--- src/rtl/bin2bcd_pkg.sv ---
// Shared types and helpers for the serial binary-to-BCD converter.
package bin2bcd_pkg;

  localparam int unsigned BCD_DIGIT_W = 4;

  typedef enum logic [1:0] {
    IDLE,
    SHIFT,
    DONE
  } state_t;

  // Decimal digits needed to hold any WIDTH-bit value: ceil(width*log10(2)).
  function automatic int unsigned min_digits(input int unsigned width);
    return (width * 30103 + 99999) / 100000;
  endfunction

endpackage

--- src/rtl/bcd_digit_adj.sv ---
// Double-dabble digit correction: add 3 to a BCD digit that is 5 or more.
module bcd_digit_adj
  import bin2bcd_pkg::*;
(
  input  logic [BCD_DIGIT_W-1:0] digit,
  output logic [BCD_DIGIT_W-1:0] adj
);

  always_comb begin
    adj = digit;
    if (digit >= 4'd5) adj = digit + 4'd3;
  end

endmodule

--- src/rtl/bin_to_bcd_serial.sv ---
// Sequential shift-and-add-3 binary-to-BCD converter with valid/ready on both
// sides and a sticky overflow flag for values that do not fit in DIGITS digits.
module bin_to_bcd_serial
  import bin2bcd_pkg::*;
#(
  parameter int unsigned WIDTH  = 8,
  parameter int unsigned DIGITS = 3
) (
  input  logic                          clk,
  input  logic                          rst_n,
  input  logic                          in_valid,
  output logic                          in_ready,
  input  logic [WIDTH-1:0]              in_bin,
  output logic                          out_valid,
  input  logic                          out_ready,
  output logic [BCD_DIGIT_W*DIGITS-1:0] out_bcd,
  output logic                          overflow
);

  localparam int unsigned BW = BCD_DIGIT_W * DIGITS;
  localparam int unsigned CW = $clog2(WIDTH + 1);
  localparam logic [CW-1:0] LAST = CW'(WIDTH - 1);

  state_t          state, state_nx;
  logic [CW-1:0]   cnt;
  logic [WIDTH-1:0] bin_q;
  logic [BW-1:0]   bcd_q, bcd_adj, bcd_sh, out_bcd_q;
  logic            ovf_q, ovf_sh, ovf_out_q;
  logic            accept, last;

  for (genvar g = 0; g < DIGITS; g++) begin : g_adj
    bcd_digit_adj u_adj (
      .digit (bcd_q[g*BCD_DIGIT_W +: BCD_DIGIT_W]),
      .adj   (bcd_adj[g*BCD_DIGIT_W +: BCD_DIGIT_W])
    );
  end

  // Bit leaving the top digit means the value has reached 10**DIGITS.
  assign bcd_sh = {bcd_adj[BW-2:0], bin_q[WIDTH-1]};
  assign ovf_sh = ovf_q | bcd_adj[BW-1];
  assign last   = (cnt == LAST);

  always_ff @(posedge clk or negedge rst_n) begin
    if (!rst_n) state <= IDLE;
    else        state <= state_nx;
  end

  // in_ready is held low while reset is asserted so every output reads 0.
  always_comb begin
    state_nx  = state;
    in_ready  = 1'b0;
    out_valid = 1'b0;
    accept    = 1'b0;
    case (state)
      IDLE: begin
        in_ready = rst_n;
        if (in_valid) begin
          accept   = 1'b1;
          state_nx = SHIFT;
        end
      end
      SHIFT: begin
        if (last) state_nx = DONE;
      end
      DONE: begin
        out_valid = 1'b1;
        in_ready  = out_ready & rst_n;
        if (out_ready) begin
          accept   = in_valid;
          state_nx = in_valid ? SHIFT : IDLE;
        end
      end
      default: state_nx = IDLE;
    endcase
  end

  always_ff @(posedge clk or negedge rst_n) begin
    if (!rst_n) begin
      cnt       <= '0;
      bin_q     <= '0;
      bcd_q     <= '0;
      ovf_q     <= 1'b0;
      out_bcd_q <= '0;
      ovf_out_q <= 1'b0;
    end else if (accept) begin
      cnt   <= '0;
      bin_q <= in_bin;
      bcd_q <= '0;
      ovf_q <= 1'b0;
    end else if (state == SHIFT) begin
      cnt   <= cnt + CW'(1);
      bin_q <= bin_q << 1;
      bcd_q <= bcd_sh;
      ovf_q <= ovf_sh;
      if (last) begin
        out_bcd_q <= bcd_sh;
        ovf_out_q <= ovf_sh;
      end
    end
  end

  assign out_bcd  = out_bcd_q;
  assign overflow = ovf_out_q;

endmodule
--- config.mk ---
export PLATFORM = asap7
export DESIGN_NAME = bin_to_bcd_serial
export DESIGN_NICKNAME = d
export VERILOG_FILES = /design/src/rtl/bin2bcd_pkg.sv /design/src/rtl/bcd_digit_adj.sv /design/src/rtl/bin_to_bcd_serial.sv
export SDC_FILE = /design/constraint.sdc
export NUM_CORES = 1
export LEC_CHECK = 0
export BUFFER_PORTS_ARGS = -buffer_cell BUFx2_ASAP7_75t_R
export CELL_PAD_IN_SITES_DETAIL_PLACEMENT = 0
export CELL_PAD_IN_SITES_GLOBAL_PLACEMENT = 1
export CORE_ASPECT_RATIO = 0.75
export CORE_MARGIN = 1.5
export CORE_UTILIZATION = 49
export CORNER = BC
export DETAILED_ROUTE_END_ITERATION = 16
export PLACE_DENSITY_LB_ADDON = 0.1
export SYNTH_ARGS = -nofsm -noshare
export SYNTH_HDL_FRONTEND = slang
export SYNTH_HIERARCHICAL = 1
export SYNTH_MINIMUM_KEEP_SIZE = 0
export SYNTH_SLANG_ARGS = --single-unit
--- constraint.sdc ---
# times in ps, capacitances in fF
create_clock -name clk -period 415 [get_ports clk]
set_input_delay 20.75 -clock clk [delete_from_list [all_inputs] [get_ports clk]]
set_output_delay 20.75 -clock clk [all_outputs]
set_load 5 [all_outputs]
Word level (Yosys, flattened, before mapping)
Cells that the tools add are included.

word-level totals
  register bits = 40
  bits of input ports = 12
  output and inout port bits = 15

operators by class
  add/subtract/negate cells = 4
  $lt $le $gt $ge = 3
  equality and inequality tests = 6
  mux-type cells = 21
  bitwise logic cells = 3
  reductions and logical operators = 4

operator list
  kind                                                  count
  two-way mux 12 bit                                    2
  two-way mux 4 bit                                     5
  two-way mux 8 bit                                     2
  adder 4 x 2 -> 4 bit (second input constant)          3
  >= comparator 4 x 3 -> 1 bit (second input constant)  3
  two-way mux 1 bit                                     6
  two-way mux 2 bit                                     3
  != test 2 bit (second input constant)                 3
  case mux 2 bit (3 select lines)                       1
  AND reduction 3 bit                                   2
  adder 4 x 1 -> 4 bit (second input constant)          1
  equality test 4 x 3 -> 1 bit (second input constant)  1
  case mux 1 bit (2 select lines)                       2
  equality test 2 x 1 -> 1 bit (second input constant)  1
  equality test 2 bit (second input constant)           1
  logical NOT 2 bit                                     1
  nonzero test 2 bit                                    1
  bitwise AND 1 bit                                     1
  NOT 1 bit                                             1
  OR 1 bit                                              1

Longest topological paths before layout
Gate-level depths: netlist of run 1.

  depth after elaboration = 5
  gate-level depth with buffers = 6

Hierarchy
Netlist of run 1, hierarchy kept.

by module, submodules not included
  module             times used  cells an instance  area each (um^2)
  bin_to_bcd_serial  1           183                26.434
  bcd_digit_adj      3           13                 1.283

Worst setup path after synthesis of run 1
No wires, ideal clock.

  kind = register -> register
  start point = reg cnt[0]
  end point = reg out_bcd_q[0], in the netlist out_bcd[0]
  library setup time = 14.7 ps
  data arrival time = 162.7 ps
  required time = 400.3 ps
  slack = 237.6 ps
  stages on the path, launching flop included = 6
  cells stage by stage = DFFASRHQNx1 -> OR2x2 -> OR5x2 -> INVx2 -> BUFx4f -> OA21x2

on the way
  longest elaborated chain between the ends = 2

RTL lines
  element                        line                     RTL
  start: declaration             bin_to_bcd_serial.sv:25  logic [CW-1:0] cnt;
  start signal: assignment       bin_to_bcd_serial.sv:91  cnt <= cnt + CW'(1);
  equality test 4 x 3 -> 1 bit   bin_to_bcd_serial.sv:41  assign last = (cnt == LAST);
  AND reduction 3 bit (no line)  --
  end signal: assignment         bin_to_bcd_serial.sv:96  out_bcd_q <= bcd_sh;
  end: declaration               bin_to_bcd_serial.sv:27  logic [BW-1:0] bcd_q, bcd_adj, bcd_sh, out_bcd_q;

No other way between the ends.
A chain may end at the register's enable or synchronous reset.

Worst setup path in the final report of run 1
  start point = reg state[1]
  end point = reg cnt[0]

on the way
  longest elaborated chain between the ends = 3

RTL lines
  element                                                          line                     RTL
  start: declaration                                               bin_to_bcd_serial.sv:24  state_t state, state_nx;
  start signal: assignment                                         bin_to_bcd_serial.sv:45  else state <= state_nx;
  equality test 2 bit / logical NOT 2 bit (equally long branches)  bin_to_bcd_serial.sv:54  case (state)
  case mux 1 bit (2 select lines)                                  bin_to_bcd_serial.sv:54
  two-way mux 4 bit / nonzero test 2 bit (equally long branches)   --

Parallel ways exist; a longest one is shown, timed or not.

==> results.json, run 1 <==
{
  "status": "finished, final reports clean",
  "place_hpwl_microns": 373,
  "synth.area.top_cells": "DFFASRHQNx1 50%, AO21x1 8.4%, INVx1 5.9%, AND2x2 5.2%, AND3x1 4.9%",
  "startpoint_type": "flip-flop",
  "tns_ps": 0,
  "cap_viol_max_count": 0,
  "placed_area_sq_um": 34.6,
  "clk_pin_slew_ps": 26,
  "min_path_type": "input port to asynchronous set/reset pin",
  "routed_via_density": 6.27,
  "final.fill_count": 327,
  "period_share_pct": 53.9,
  "whs_ps": 1.53,
  "min_period_ps": 224,
  "clock-sinks": 40,
  "drive_above_1_share_pct": 32.4,
  "drt_first_pass_iters": 2,
  "post_cts_resize_count": 0,
  "final_common_cell": "INVx1",
  "drtIter0Drc": 78,
  "cts_buffer_depth": 2,
  "cts_buffers": 5,
  "track_usage_pct": 5.51,
  "cts.htree.levels": 2,
  "layout.cells.most_common_list": "41 x INVx1, 40 x DFFASRHQNx1, 40 x TIEHIx1, 37 x BUFx2, 29 x AO21x1",
  "synth-seq-cells": 40,
  "synth.top_cell.area_share_pct": 50.1,
  "place.gp.congestion": 0.527,
  "cp-startpoint": "state[1]$_DFFE_PN0P_",
  "hold_violations": 0,
  "grt_max_degree": 42,
  "ir_drop_uv": 4050,
  "critPathMaxFanout": 22,
  "worstPathRequired_ps": 442,
  "holdBufCountCts": 4,
  "fin_ws_ps": 191,
  "rsz0062_at_grt": "false",
  "max_clock_freq_mhz": 4470,
  "io_buffers": 26,
  "die_h_microns": 9.81,
  "post_drt_wl_per_cell_microns": 1.59,
  "grt_pass1_vias": 1882,
  "crit_path_cell_trace": "OA21x2, NAND2x1, AND2x2, AO21x1",
  "grt.overflow.total": 0,
  "start_util_pct": 51.8,
  "wl_m2_microns": 243,
  "rrSetupSlack_ps": 191,
  "slowest_delay_ps": 72,
  "reg2reg_from": "state[1]$_DFFE_PN0P_",
  "synth.distinct_cells": 22,
  "clock-root-buffer": "BUFx2",
  "die_w_microns": 12.1,
  "seq_area_frac_synth_pct": 50.1,
  "n_antenna_cell": 0,
  "slew_violations": 0,
  "relSlewSlack_pct": 57.5,
  "area_delta_synth_final_pct": 18.2,
  "setup_viol": 0,
  "ant_nets": 0,
  "cts_tree": "done",
  "grt_pass1_wl_microns": 862,
  "p_per_area_nw_per_um2": 22300,
  "drc": 0,
  "wl_microns": 541,
  "post-place-ws_ps": 197,
  "power.leakage_nw": 16.8,
  "synth_top_area_cell": "DFFASRHQNx1",
  "fp-row-count": 24,
  "num_vias": 2139,
  "tightestPinTransition_ps": 136,
  "core_sq_um": 58.4,
  "netlist_area_sq_um": 30.3,
  "critPathArrivalTime_ps": 251,
  "maxUsedRoutingLayer": "M5",
  "synth_cells": 222,
  "endpoint_kind": "flip-flop",
  "dieArea_sq_um": 118,
  "cp_slowest_cell": "DFFASRHQNx1",
  "clock_latency_ps": 39,
  "nets": 304,
  "io_pins": 27,
  "critPathKind": "flip-flop to flip-flop",
  "wl_m4_microns": 52,
  "finalInstanceArea_sq_um": 35.8,
  "ys_warn_count": 35,
  "post-cts-setup-buffers": 0,
  "syn_avg_cell_area_sq_um": 0.136,
  "m3_length_microns": 229,
  "clock_skew_ps": 3.22
}
-- metal layers --
layer | vias up | global-route usage, %
M7 | - | 0
M6 | 0 | 0
M5 | 0 | 1.62
M4 | 22 | 2.09
M3 | 147 | 9.39
M2 | 1150 | 14.0
M1 | 820 | -
-- cell usage after synthesis --
master        n
AND2x2       18
AND3x1       17
AO21x1       29
AO21x2       13
AO32x1        5
AOI21x1       5
BUFx2         6
BUFx4f        1
BUFx6f        1
DFFASRHQNx1  40
INVx1        41
INVx2         4
NAND2x1       3
NOR2x1       11
OA211x2       7
OA21x2        6
OAI21x1       4
OR2x2         3
OR3x1         3
OR5x2         1
TIEHIx1       1
XOR2x2        3
-- critical path: cells and delay by family, from the launching register on --
family	cells	cell delay (ps)
compound gates	2	45
simple gates	2	92
flops	1	72
-- where the power goes --
group / leakage [nW] / internal [W] / total [W] / switching [W]
clock network: 0.571 / 0.0000393 / 0.0000872 / 0.0000479
logic: 11.7 / 0.000207 / 0.000452 / 0.000244
registers: 4.48 / 0.000230 / 0.000259 / 0.0000289
total: 16.8 / 0.000477 / 0.000798 / 0.000321
-- metrics by stage --
stage	utilization, %	total power, W	std cells
floorplan	-	0.000658	261
global placement	59.2	0.000710	327
detailed placement	59.2	0.000712	327
CTS	61.0	0.000799	339
global route	61.3	0.000825	341
finish	61.3	0.000798	341
-- cell families after synthesis --
group           Yosys count  synth area share (%)
buf+inv                  53                  9.00
simple gates             56                  16.3
other cells               1                 0.144
xor+xnor                  3                  1.59
compound gates           69                  22.9
flops                    40                  50.1
-- registers in the layout (all words and copies together), names as in the netlist --
register,flops
ovf_q,1
bcd_q,12
overflow,1
out_bcd,12
bin_q,8
state,2
cnt,4
-- worst paths after layout --
check,endpoint,cells after the start
hold / removal,out_bcd[3]$_DFFE_PN0P_,1
setup / recovery,cnt[0]$_DFFE_PN0P_,4
min in group clk,bin_q[2]$_DFFE_PN0P_,3
max in group asynchronous,bcd_q[8]$_DFFE_PN0P_,1
hold reg to reg,bin_q[2]$_DFFE_PN0P_,2
setup reg to reg,cnt[0]$_DFFE_PN0P_,4
-- layout make-up --
type / count / area (sq um) / share of cell area, %
clock buffers: 7 / 0.714 / 2.00
tie cells: 40 / 1.75 / 4.89
well taps: 48 / 1.40 / 3.91
inverters: 45 / 2.03 / 5.66
flip-flops and latches: 40 / 15.2 / 42.3
clock inverters: 1 / 0.0729 / 0.204
multi-input cells: 128 / 12.3 / 34.5
repair buffers: 32 / 2.33 / 6.51
Note: power is estimated with default switching activity, not from simulation.
==> run 2: changes to the inputs <==
--- a/config.mk
+++ b/config.mk
@@ -10,7 +10,7 @@
 export CELL_PAD_IN_SITES_GLOBAL_PLACEMENT = 1
 export CORE_ASPECT_RATIO = 0.75
 export CORE_MARGIN = 1.5
-export CORE_UTILIZATION = 49
+export CORE_UTILIZATION = 47
 export CORNER = BC
 export DETAILED_ROUTE_END_ITERATION = 16
 export PLACE_DENSITY_LB_ADDON = 0.1
==> constraint.sdc (replaced) <==
# times in ps, capacitances in fF
create_clock -name clk -period 225 [get_ports clk]
set_input_delay 11.25 -clock clk [delete_from_list [all_inputs] [get_ports clk]]
set_output_delay 11.25 -clock clk [all_outputs]
set_load 5 [all_outputs]
==> results.json, run 2 (same netlist as run 1, synthesis figures left out) <==
{
  "reg2regPathDepth": 5,
  "area_delta_synth_final_pct": 21.9,
  "slew_violations": 0,
  "switching_power_w": 0.000600,
  "ir_drop_uv": 8800,
  "p_per_area_nw_per_um2": 40200,
  "final.fill_count": 351,
  "cts_tree": "done",
  "violations": "negative hold slack",
  "tns_ps": 0,
  "cts_buffers": 5,
  "drive_above_1_share_pct": 35.3,
  "io_pins": 27,
  "min_period_ps": 185,
  "grt.overflow.total": 0,
  "post_drt_wl_per_cell_microns": 1.56,
  "power.leakage_nw": 17.7,
  "relSlewSlack_pct": 68.8,
  "period_share_pct": 82.3,
  "setup_viol": 0,
  "track_usage_pct": 5.79,
  "dieArea_sq_um": 122,
  "post-cts-setup-buffers": 0,
  "max_clock_freq_mhz": 5400,
  "status": "complete, but fails checks",
  "min_path_type": "input port to asynchronous set/reset pin",
  "endpoint_kind": "flip-flop",
  "hold_violations": 1,
  "die_h_microns": 9.95,
  "cts.htree.levels": 2,
  "die_w_microns": 12.3,
  "grt_pass1_vias": 2014,
  "startpoint_type": "flip-flop",
  "ant_nets": 0,
  "cap_viol_max_count": 0,
  "stdcell_count": 356,
  "power_frac_comb_pct": 57.3,
  "num_vias": 2215,
  "io_buffers": 26,
  "routed_via_density": 6.22,
  "nets": 317,
  "tightestPinTransition_ps": 99.9,
  "grt_max_degree": 41,
  "worstPathRequired_ps": 263,
  "wl_microns": 557,
  "clk_pin_slew_ps": 28,
  "reg2reg_from": "cnt[0]$_DFFE_PN0P_",
  "whs_ps": -0.0487,
  "critPathArrivalTime_ps": 223,
  "r2r-end": "out_bcd[7]$_DFFE_PN0P_",
  "place_hpwl_microns": 388,
  "rsz0062_at_grt": "false",
  "core_sq_um": 62.3,
  "drt_first_pass_iters": 4,
  "grt_pass1_wl_microns": 919,
  "clock-root-buffer": "BUFx2",
  "clock-sinks": 40,
  "clock_skew_ps": 3.27,
  "critPathMaxFanout": 13,
  "place_inst": 334,
  "n_antenna_cell": 0,
  "p_clk_share_pct": 10.7,
  "fp-row-count": 25,
  "clock_latency_ps": 40,
  "rrSetupSlack_ps": 40,
  "power_switching_share_pct": 40.4,
  "place.gp.congestion": 0.528,
  "cts_buffer_depth": 2,
  "critPathKind": "flip-flop to flip-flop",
  "pwr-share-seq_pct": 31.9,
  "drc": 0,
  "drtIter0Drc": 56,
  "final_common_cell": "BUFx2",
  "p_int_w": 0.000885,
  "layout.cells.most_common_list": "45 x BUFx2, 41 x INVx1, 40 x DFFASRHQNx1, 40 x TIEHIx1, 29 x AO21x1",
  "start_util_pct": 48.6
}
[run 2: layout make-up]
class	count	area [sq um]	share of cell area [%]
Timing Repair Buffer	45	3.41	9.24
Tie cell	40	1.75	4.74
Clock inverter	2	0.160	0.434
Clock buffer	6	0.598	1.62
Tap cell	50	1.46	3.95
Multi-Input combinational cell	128	12.3	33.5
Inverter	45	2.03	5.49
Sequential cell	40	15.2	41.1
[run 2: per-layer routing]
layer	up-vias	track usage [%]	routed length [microns]
M7	-	0	0
M6	0	0	0
M5	0	2.01	23
M4	22	1.80	51
M3	115	10.1	249
M2	1232	14.6	233
M1	846	-	-
[run 2: critical path, stage by stage, from the launching register on]
cell,delay [ps]
DFFASRHQNx1,56
OR2x2,24
OR5x2,41
BUFx3,23
AND2x2,19
AO21x2,17
[run 2: metrics by stage]
| stage | total power (W) | worst slack [ps] | instance area, sq um | util, % | hold WS (ps) |
|---|---|---|---|---|---|
| global placement | 0.00132 | 45.5 | 35.1 | 56.4 | 26.1 |
| global route | 0.00154 | 35.8 | 36.9 | 59.2 | 1.59 |
| finish | 0.00149 | 39.8 | 36.9 | 59.2 | -0.0487 |
| CTS | 0.00149 | 40.5 | 36.9 | 59.2 | 1.52 |
| detailed placement | 0.00133 | 46.1 | 35.1 | 56.4 | 26.3 |
| floorplan | 0.00121 | 47.6 | 32.0 | - | -5.65 |
[run 2: worst max-delay path by stage]
stage	from	to	depth (start not counted)
final	cnt[0]$_DFFE_PN0P_	out_bcd[7]$_DFFE_PN0P_	5
after global routing	cnt[0]$_DFFE_PN0P_	out_bcd[11]$_DFFE_PN0P_	5
after CTS	cnt[0]$_DFFE_PN0P_	out_bcd[10]$_DFFE_PN0P_	5
after detailed placement	cnt[0]$_DFFE_PN0P_	out_bcd[9]$_DFFE_PN0P_	5
after global placement	cnt[0]$_DFFE_PN0P_	out_bcd[7]$_DFFE_PN0P_	5
after floorplan	cnt[0]$_DFFE_PN0P_	out_bcd[0]$_DFFE_PN0P_	5
[run 2: repair_timing]
item                                   4_1_cts  5_1_grt
hold buffers                                14        0
endpoints found under the hold margin       49        0
resized for setup                            0        0
[run 2: power by group through the flow]
stage	Combinational, W	Sequential [W]	Clock, W
2_1_floorplan	0.000736	0.000477	0
3_3_place_gp	0.000842	0.000482	0
3_5_place_dp	0.000847	0.000482	0
4_1_cts	0.000854	0.000475	0.000161
5_1_grt	0.000893	0.000481	0.000167
6_report	0.000852	0.000475	0.000159
==> run 3: changes to the inputs <==
--- a/config.mk
+++ b/config.mk
@@ -10,7 +10,7 @@
 export CELL_PAD_IN_SITES_GLOBAL_PLACEMENT = 1
 export CORE_ASPECT_RATIO = 0.75
 export CORE_MARGIN = 1.5
-export CORE_UTILIZATION = 47
+export CORE_UTILIZATION = 42
 export CORNER = BC
 export DETAILED_ROUTE_END_ITERATION = 16
 export PLACE_DENSITY_LB_ADDON = 0.1
==> constraint.sdc (replaced) <==
# times in ps, capacitances in fF
create_clock -name clk -period 160 [get_ports clk]
set_input_delay 8 -clock clk [delete_from_list [all_inputs] [get_ports clk]]
set_output_delay 8 -clock clk [all_outputs]
set_load 5 [all_outputs]
==> results.json, run 3 (same netlist as run 1, synthesis figures left out) <==
{
  "num_vias": 2292,
  "routed_via_density": 6.06,
  "io_pins": 27,
  "drt_first_pass_iters": 3,
  "worstPathRequired_ps": 197,
  "cts.htree.levels": 2,
  "switching_power_w": 0.000881,
  "io_buffers": 26,
  "drive_above_1_share_pct": 39.9,
  "clock_skew_ps": 3.30,
  "relSlewSlack_pct": 64.2,
  "place_hpwl_microns": 431,
  "r2r-end": "out_bcd[9]$_DFFE_PN0P_",
  "startpoint_type": "flip-flop",
  "grt.overflow.total": 0,
  "cts_tree": "done",
  "clock_latency_ps": 39,
  "layout.cells.most_common_list": "48 x BUFx2, 41 x INVx1, 40 x DFFASRHQNx1, 40 x TIEHIx1, 29 x AO21x1",
  "die_w_microns": 12.8,
  "tns_ps": -17.8,
  "reg2regPathDepth": 5,
  "critPathKind": "flip-flop to flip-flop",
  "min_period_ps": 163,
  "cp-startpoint": "cnt[0]$_DFFE_PN0P_",
  "critPathMaxFanout": 9,
  "slew_violations": 0,
  "violations": "negative setup slack",
  "reg2reg_from": "cnt[0]$_DFFE_PN0P_",
  "p_per_area_nw_per_um2": 58100,
  "drtIter0Drc": 22,
  "die_h_microns": 10.4,
  "cap_viol_max_count": 0,
  "m3_length_microns": 270,
  "final.fill_count": 393,
  "grt_pass1_vias": 2066,
  "power_frac_comb_pct": 59.3,
  "status": "complete, but fails checks",
  "p_clk_share_pct": 12.2,
  "power_switching_share_pct": 38.3,
  "fp-row-count": 26,
  "p_total_w": 0.00230,
  "wl_microns": 603,
  "tightestPinTransition_ps": 115,
  "setup_viol": 11,
  "track_usage_pct": 5.62,
  "clock-root-buffer": "BUFx2",
  "critPathArrivalTime_ps": 200,
  "pwr-share-seq_pct": 28.6,
  "cts_buffers": 5,
  "ir_drop_uv": 12800,
  "grt_max_degree": 41,
  "crit_path_end": "out_bcd[9]$_DFFE_PN0P_",
  "clk_pin_slew_ps": 28,
  "nets": 337,
  "min_path_type": "input port to flip-flop",
  "p_int_w": 0.00142,
  "place_inst": 349,
  "dieArea_sq_um": 133,
  "fin_ws_ps": -2.95,
  "max_clock_freq_mhz": 6140,
  "power.leakage_nw": 20.6,
  "ant_nets": 0,
  "clock-sinks": 40,
  "period_share_pct": 102,
  "area_delta_synth_final_pct": 31.0,
  "rsz0062_at_grt": "true",
  "wl_m2_microns": 277,
  "post_drt_wl_per_cell_microns": 1.60,
  "stdcell_count": 378,
  "endpoint_kind": "flip-flop",
  "hold_violations": 0,
  "grt_pass1_wl_microns": 976,
  "place.gp.congestion": 0.534,
  "core_sq_um": 68.6,
  "final_common_cell": "BUFx2",
  "drc": 0,
  "wl_m4_microns": 39,
  "rrSetupSlack_ps": -3,
  "start_util_pct": 44.1,
  "cts_buffer_depth": 2,
  "n_antenna_cell": 0
}
==> run 3: per-stage QoR <==
| stage | util, % | cell area, sq um | setup slack, ps | hold slack, ps |
|---|---|---|---|---|
| after floorplan | - | 32.3 | -7.03 | -8.90 |
| after global placement | 53.6 | 36.8 | 2.40 | 22.2 |
| after detailed placement | 53.6 | 36.8 | 0.746 | 22.8 |
| after CTS | 56.8 | 39.0 | -1.41 | 0.402 |
| after global routing | 57.8 | 39.7 | -5.89 | 0.0693 |
| final | 57.8 | 39.7 | -2.95 | 1.44 |
==> run 3: worst max-delay path, cell delays in order (launching register included) <==
cell and delay [ps]:
DFFASRHQNx1 46, OR2x2 21, OR5x2 39, BUFx6f 19, AND2x2 16, AO21x2 17
==> run 3: power groups by stage <==
stage / clock [W] / sequential, W / combinational, W
floorplan: 0 / 0.000671 / 0.00106
global placement: 0 / 0.000669 / 0.00131
detailed placement: 0 / 0.000670 / 0.00132
CTS: 0.000284 / 0.000658 / 0.00134
global route: 0.000292 / 0.000665 / 0.00143
finish: 0.000281 / 0.000658 / 0.00137
==> run 3: how the worst min path moves through the flow <==
stage | from | to | slack (ps) | depth (start not counted)
2_1_floorplan | rst_n | bcd_q[0]$_DFFE_PN0P_ | -9 | 0
3_3_place_gp | in_bin[7] | bin_q[7]$_DFFE_PN0P_ | 22 | 3
3_5_place_dp | in_bin[7] | bin_q[7]$_DFFE_PN0P_ | 23 | 3
4_1_cts | in_bin[4] | bin_q[4]$_DFFE_PN0P_ | 0.4 | 4
5_1_grt | in_bin[2] | bin_q[2]$_DFFE_PN0P_ | 0.07 | 4
6_report | in_bin[3] | bin_q[3]$_DFFE_PN0P_ | 1 | 4
==> run 3: layout make-up <==
type / instances / area (sq um) / share of cell area [%]
repair buffers: 65 / 5.44 / 13.7
tie cells: 40 / 1.75 / 4.41
multi-input cells: 128 / 12.8 / 32.2
inverters: 45 / 2.04 / 5.15
clock buffers: 8 / 1.01 / 2.54
well taps: 52 / 1.52 / 3.82
flip-flops and latches: 40 / 15.2 / 38.2
==> run 3: metal layers <==
layer	part of all wire [%]	global-route usage, %	vias to the layer above
M5	2.7	1.38	0
M6	0	0	0
M1	-	-	886
M4	6.5	1.85	15
M7	0	0	-
M2	46	14.4	1294
M3	45	9.97	97
==> run 3: what timing repair did <==
action                                  4_1_cts  5_1_grt
endpoints found under the setup margin       13       27
hold buffers                                 15        4
pin swaps                                     0        1
setup buffers                                 1        1
hold endpoints to repair                     50        8
gates resized for setup                       2        8
cloned                                        0        0
